==> config.mk <==
export PLATFORM = asap7
export DESIGN_NAME = param_bram
export DESIGN_NICKNAME = d
export VERILOG_FILES = /design/src/rtl/param_bram.sv
export SDC_FILE = /design/constraint.sdc
export NUM_CORES = 2
export LEC_CHECK = 0
export ABC_AREA = 1
export ABC_CLOCK_PERIOD_IN_PS = 820
export BUFFER_PORTS_ARGS = -buffer_cell BUFx2_ASAP7_75t_R
export CAP_MARGIN = 20
export CORE_MARGIN = 1
export CORE_UTILIZATION = 55
export CORNER = TC
export CTS_CLUSTER_SIZE = 16
export DETAILED_ROUTE_END_ITERATION = 8
export GPL_TIMING_DRIVEN = 0
export PLACE_DENSITY = 0.83
export REMOVE_ABC_BUFFERS = 1
export SYNTH_ARGS = -nofsm -noshare
export SYNTH_HDL_FRONTEND = slang
export SYNTH_SLANG_ARGS = --single-unit
==> constraint.sdc <==
# times in ps, capacitances in fF
create_clock -name clk -period 820 [get_ports clk]
set_input_delay 82 -clock clk [delete_from_list [all_inputs] [get_ports clk]]
set_output_delay 82 -clock clk [all_outputs]
set_load 1 [all_outputs]
==> src/rtl/param_bram.sv <==
`default_nettype none
// ============================================================================
// Module   : param_bram
// Brief    : Parameterised single-port block RAM with byte-enabled writes,
//            1/2-cycle read latency and a pattern re-initialisation engine.
// Revision : 1.0  initial release
// ============================================================================
module param_bram #(
    parameter int DATA_W    = 8,
    parameter int ADDR_W    = 8,
    parameter int DEPTH     = 256,
    parameter int RD_LAT    = 1,
    parameter int INIT_MODE = 1
) (
    input  logic                clk,
    input  logic                reset,
    input  logic                req_valid,
    output logic                req_ready,
    input  logic                req_we,
    input  logic [ADDR_W-1:0]   req_addr,
    input  logic [DATA_W-1:0]   req_wdata,
    input  logic [DATA_W/8-1:0] req_be,
    output logic                rsp_valid,
    output logic [DATA_W-1:0]   rsp_rdata,
    input  logic                init_start,
    output logic                busy,
    output logic                init_done
);
    localparam int              C_NB    = DATA_W / 8;
    localparam int              C_IW    = (DEPTH > 1) ? $clog2(DEPTH) : 1;
    localparam logic [ADDR_W:0] C_DEPTH = (ADDR_W + 1)'(DEPTH);
    localparam logic [ADDR_W-1:0] C_LAST = ADDR_W'(DEPTH - 1);

    typedef enum logic [1:0] {
        S_INIT  = 2'd0,
        S_READY = 2'd1,
        S_DRAIN = 2'd2
    } state_t;

    state_t              r_state;
    logic [ADDR_W-1:0]   r_init_addr;
    logic                r_init_done;
    logic [DATA_W-1:0]   r_mem  [0:DEPTH-1];
    logic [RD_LAT-1:0]   r_vld;
    logic [DATA_W-1:0]   r_pipe [RD_LAT];

    logic                w_accept;
    logic                w_in_range;
    logic                w_rd;
    logic                w_wr;
    logic                w_pending;
    logic [C_IW-1:0]     w_idx;
    logic [C_IW-1:0]     w_init_idx;
    logic [DATA_W-1:0]   w_rd_word;
    logic [DATA_W-1:0]   w_init_word;

    assign req_ready  = reset && (r_state == S_READY) && !init_start;
    assign busy       = !reset || (r_state != S_READY);
    assign init_done  = r_init_done;
    assign rsp_valid  = r_vld[RD_LAT-1];
    assign rsp_rdata  = r_pipe[RD_LAT-1];

    assign w_accept   = req_valid && req_ready;
    assign w_in_range = {1'b0, req_addr} < C_DEPTH;
    assign w_rd       = w_accept && !req_we;
    assign w_wr       = w_accept && req_we && w_in_range;
    assign w_idx      = req_addr[C_IW-1:0];
    assign w_init_idx = r_init_addr[C_IW-1:0];
    assign w_rd_word  = w_in_range ? r_mem[w_idx] : '0;

    always_comb begin
        w_init_word = '0;
        if (INIT_MODE == 1) begin
            w_init_word = DATA_W'(DEPTH - 1 - int'(r_init_addr));
        end else if (INIT_MODE == 2) begin
            w_init_word = DATA_W'(r_init_addr);
        end
    end

    // Only reads that have not yet reached the output stage hold DRAIN open.
    generate
        if (RD_LAT > 1) begin : g_pend
            assign w_pending = |r_vld[RD_LAT-2:0];
        end else begin : g_nopend
            assign w_pending = 1'b0;
        end
    endgenerate

    always_ff @(posedge clk) begin
        if (reset && r_state == S_INIT) begin
            r_mem[w_init_idx] <= w_init_word;
        end else if (w_wr) begin
            for (int k = 0; k < C_NB; k++) begin
                if (req_be[k]) begin
                    r_mem[w_idx][8*k +: 8] <= req_wdata[8*k +: 8];
                end
            end
        end
    end

    // Data is captured at the accept edge so later writes cannot disturb it.
    always_ff @(posedge clk) begin
        if (!reset) begin
            r_vld  <= '0;
            for (int i = 0; i < RD_LAT; i++) begin
                r_pipe[i] <= '0;
            end
        end else begin
            r_vld[0]  <= w_rd;
            r_pipe[0] <= w_rd ? w_rd_word : '0;
            for (int i = 1; i < RD_LAT; i++) begin
                r_vld[i]  <= r_vld[i-1];
                r_pipe[i] <= r_pipe[i-1];
            end
        end
    end

    always_ff @(posedge clk) begin
        if (!reset) begin
            r_state     <= S_INIT;
            r_init_addr <= '0;
            r_init_done <= 1'b0;
        end else begin
            r_init_done <= 1'b0;
            case (r_state)
                S_INIT: begin
                    r_init_addr <= r_init_addr + ADDR_W'(1);
                    if (r_init_addr == C_LAST) begin
                        r_init_addr <= '0;
                        r_init_done <= 1'b1;
                        r_state     <= S_READY;
                    end
                end
                S_READY: begin
                    if (init_start) begin
                        r_state <= w_pending ? S_DRAIN : S_INIT;
                    end
                end
                S_DRAIN: begin
                    if (!w_pending) begin
                        r_state <= S_INIT;
                    end
                end
                default: r_state <= S_INIT;
            endcase
        end
    end

endmodule
`default_nettype wire

* Word level (Yosys, flattened, before mapping)
Memory sizes are Yosys's and may differ from the RTL's.
Cells that the tools add are included.
** Cells by class
- $add $sub $neg :: 2
- Eq/ne operators :: 5
- Multiplexer cells :: 19
- Reduce and logical (&&, ||, !) cells :: 15
** Operators by type and width (number)
- $mux W8 :: 5
- $reduce_or A8 Y1 :: 2
- $mux W1 :: 11
- $add A8 B1 Y8 const B :: 1
- $eq A8 B8 Y1 const B :: 1
- $sub A8 B8 Y8 const A :: 1
- $logic_and A1 B1 Y1 :: 6
- $mux W2 :: 2
- $ne A2 B1 Y1 const B :: 2
- $pmux W2 S2 :: 1
- $reduce_and A2 Y1 :: 2
- $logic_not A1 Y1 :: 3
- $eq A2 B1 Y1 const B :: 1
- $logic_not A2 Y1 :: 1
- $ne A2 B2 Y1 const B :: 1
- $logic_or A1 B1 Y1 :: 1
** Word-level totals
- Bits in registers :: 12
- RAM bits :: 2056
- Input port bits :: 22
- Logic and storage cells :: 47
- Memories :: 2
** Memory list
- r_mem :: words 256, width 8, read ports 1, clocked after memory_dff 0, write ports 1, RTL line 43 : logic [DATA_W-1:0] r_mem [0:DEPTH-1];
- r_pipe :: words 1, width 8, read ports 1, clocked after memory_dff 0, write ports 1, RTL line 45 : logic [DATA_W-1:0] r_pipe [RD_LAT];

* Depth between registers and ports, before layout
- Depth after elaboration :: 10
- Depth in mapped cells :: 15
- Depth with buffers taken out :: 11

* Least setup slack after synthesis
OpenSTA, ideal clock, no wires.
- Path kind :: input to register
- From :: in reset
- To :: mem r_mem[237][5]
- Setup time :: 21.3 ps
- Arrival time :: 425.9 ps
- Required time :: 798.7 ps
- Slack :: 372.7 ps
- Stages :: 15
- Path buffers :: 4
- Path through :: BUFx6f -> INVx3 -> OA211x2 -> NAND2x2 -> BUFx6f -> NAND2x1 -> OA21x2 -> INVx1 -> NAND2x2 -> NOR2x1 -> BUFx3 -> NAND2x1 -> BUFx3 -> NAND2x1 -> OAI21x1
** On the way
- Longest elaborated chain between the ends :: 9
- Elaborated cells on any way between the ends :: 14
- Classes of those cells :: mux: 8; reduce/logical: 6
** Ends and longest elaborated chain
- start, declared :: RTL line 16 : input logic reset,
- $logic_and A1 B1 Y1 (2 in series) :: RTL line 57 : assign req_ready = reset && (r_state == S_READY) && !init_start;
- $logic_and A1 B1 Y1 :: RTL line 63 : assign w_accept = req_valid && req_ready;
- $logic_and A1 B1 Y1 :: RTL line 66 : assign w_wr = w_accept && req_we && w_in_range;
- $mux W1 :: RTL line 92 : end else if (w_wr) begin
- $mux W1 :: RTL line 90 : if (reset && r_state == S_INIT) begin
- $mux W1 (not written as such) :: RTL line 95 : r_mem[w_idx][8*k +: 8] <= req_wdata[8*k +: 8];
- $reduce_or A8 Y1 (no line)
- $mux W8 (no line) / $mux W1 (equally long branches)
- end, declared :: RTL line 43
Parallel ways exist; a longest one is shown, timed or not.

* Final worst setup path
- From :: in req_addr[0]
- To :: mem r_mem[123][5]
** On the way
- Longest elaborated chain between the ends :: 1
** Ends and longest elaborated chain
- start, declared :: RTL line 20 : input logic [ADDR_W-1:0] req_addr,
- $mux W8 (no line)
No other way between the ends.

==> impl_metrics.ini <==
[outcome]
outcome = complete, but fails checks
violations = max-slew violations, negative setup slack

[global_routing]
grt.total_usage = 0.140
grt_pass1_vias = 101000
gr-total-overflow = 0
grt_pass1_wl_um = 58600
grt_max_degree = 94

[sta]
setup_ws_ps = -49.7
final.setup.tns_ps = -2459
hold_viol_final = 0
fin_skew_ps = 14.8
tightest_slew_ps = 567
finalMaxSlewViolations = 135
period_share = 1.06
setup_viol = 100
finalCriticalPeriod_ps = 870
max_freq_mhz = 1150
slew_headroom = -0.773

[critical_path]
critPathMaxFanout = 156
cp-start-kind = input pin
critical_path_required_ps = 918
arrival_ps = 968
reg2reg_depth = 14
crit_type = in2reg
end_kind = flip-flop

[cells_and_area]
postLayoutCellArea_um2 = 1820
nets = 12400
nFillCells = 13000
instances_no_fill = 13000
drive_above_1_share = 0.109
syn_to_final_growth_pct = 8.02
antennaDiodeCount = 0

[die]
num_rows = 204
initial_utilization = 0.553
fp.dieW_um = 57.4
die_h_um = 57.4
core_area_um2 = 3050
io_pins = 34
die_area_um2 = 3290

[cts]
clk_pin_slew_ps = 13
clock-root-buffer = BUFx16f
insertion_delay_ps = 119
cts_sinks = 2067
h-tree-depth = 4
clock_path_buffers = 3
cts-buffers-inserted = 147
tritoncts = done

[routing]
ant_nets = 0
firstDrtPassIters = 6
dr_total_vias = 115000
wire_per_inst_um = 3.02
wl_um = 39300
drt_first_iter_violations = 2397
drcViolationCount = 0
viasPerCell = 8.87

[power]
leakage_uw = 1.85
p_per_area_nw_per_um2 = 3700
ir_drop_uv = 3130

[flow_run]
cap_violations = 0

[yosys]
synth-adder-area-share = 0
syn_area_um2 = 1690
synth-compound-area-share = 0.353
avgSynthCellArea_um2 = 0.130
ys_async_sr_fraction = 0
synth-simple-area-share = 0.201
synth-main-ff-cell = DFFHQNx1
synth_xor_area_frac = 0
yosys_register_bits = 2067
synth_comb_area_leader = compound AO/OA/AOI/OAI gates
synth_warnings = 1
yosysSeqAreaShare = 0.358
syn_inst = 12900
yosysUniqueCellTypes = 31

[min_path]
hold_class = in2reg
whs_path_depth = 4

[placed_design]
place_hpwl_um = 26000
postPlaceCellArea_um2 = 1750
portBuffers = 33
placed_cells = 12800
gp_congestion = 0.551
==> flip-flops by register name, indices dropped and copies added (netlist names) <==
register / flops
r_mem: 2048
r_init_addr: 8
r_pipe: 8
r_state: 1
init_done: 1
rsp_valid: 1
==> power by group <==
part | leakage [uW] | switching (uW) | internal (uW)
combinational | 1.30 | 437 | 269
clock | 0.111 | 1090 | 1880
sequential | 0.444 | 16.9 | 3050
==> through the flow <==
step	hold WS [ps]	util	total power [uW]	setup WS, ps
5_1_grt	13.8	0.598	6830	-7.84
4_1_cts	1.12	0.597	6710	10.2
6_report	21.4	0.598	6740	-49.7
3_3_place_gp	51.1	0.527	4380	-20624
3_5_place_dp	51.1	0.574	3840	-96.7
2_1_floorplan	50.1	-	3840	-2032
==> worst max-delay path: stages <==
cell	delay, ps
BUFx8	30
BUFx24	53
BUFx24	40
BUFx24	29
OA21x2	101
NAND2x1	41
NOR2x2	38
BUFx10	39
BUFx6f	28
BUFx10	30
BUFx12	33
BUFx10	31
BUFx6f	28
BUFx6f	26
BUFx10	28
BUFx6f	27
AO21x1	26
NAND2x1	10
==> repair_timing <==
| item | CTS | global route |
|---|---|---|
| hold buffers | 5 | 0 |
| setup buffers | 0 | 23 |
| endpoints found under the setup margin | 0 | 412 |
| gates resized for setup | 0 | 6 |
| hold endpoints to repair | 8 | 0 |
==> final timing paths <==
check	slack, ps	start	to
worst min-delay path	21	init_start	r_state[0]
worst max-delay path	-50	req_addr[0]	r_mem[123][5]
worst max register to register	112	r_state[0]	r_mem[249][6]
worst min register to register	51	r_mem[210][0]	r_mem[210][0]
==> cells by family (layout without fill, tap and decap cells) <==
| logic type | Yosys count | after routing |
|---|---|---|
| compound gates | 5335 | 5335 |
| buf+inv | 2392 | 1868 |
| simple gates | 3123 | 3123 |
| flops | 2067 | 2067 |
==> synth_stat cells (all sizes together) (11+ instances only) <==
master / n / area (um^2)
AO21: 1074 / 94.0
AOI211: 109 / 19.1
AND2: 112 / 10.1
AOI221: 11 / 2.25
OAI21: 3161 / 369
NAND2: 758 / 69.8
OA21: 349 / 35.6
AOI22: 42 / 6.12
NAND3: 811 / 130
BUF: 1253 / 100
DFFHQN: 2067 / 603
AOI21: 587 / 68.5
NOR2: 1147 / 101
NOR3: 14 / 2.25
AND3: 229 / 20.0
OR3: 16 / 1.40
OR2: 35 / 3.06
INV: 1139 / 50.1
==> cell usage in the layout, fill, tap and decap left out, drive strengths merged, types with 229 or more instances in the layout <==
cell type | netlist | final
DFFHQN | 2067 | 2067
AO21 | 1074 | 1074
NAND3 | 811 | 811
OA21 | 349 | 349
INV | 1139 | 1140
AND3 | 229 | 229
NAND2 | 758 | 758
BUF | 1253 | 725
NOR2 | 1147 | 1147
OAI21 | 3161 | 3161
AOI21 | 587 | 587
==> layer usage <==
| layer | track usage | wire (um) |
|---|---|---|
| M7 | 0.000167 | 5 |
| M6 | 0.0000187 | 13 |
| M5 | 0.0238 | 991 |
| M4 | 0.0271 | 5340 |
| M3 | 0.298 | 20100 |
| M2 | 0.329 | 12900 |
==> area by class of cell <==
class                           instances  area (um^2)  area share
Inverter                             1139         51.2      0.0281
Multi-Input combinational cell       8458          933       0.512
Clock buffer                          155         67.4      0.0370
Timing Repair Buffer                  570          148      0.0812
Tap cell                              614         17.9     0.00983
Clock inverter                          4        0.991    0.000545
Sequential cell                      2067          603       0.331
No activity file was read; power rests on OpenSTA's default activity.
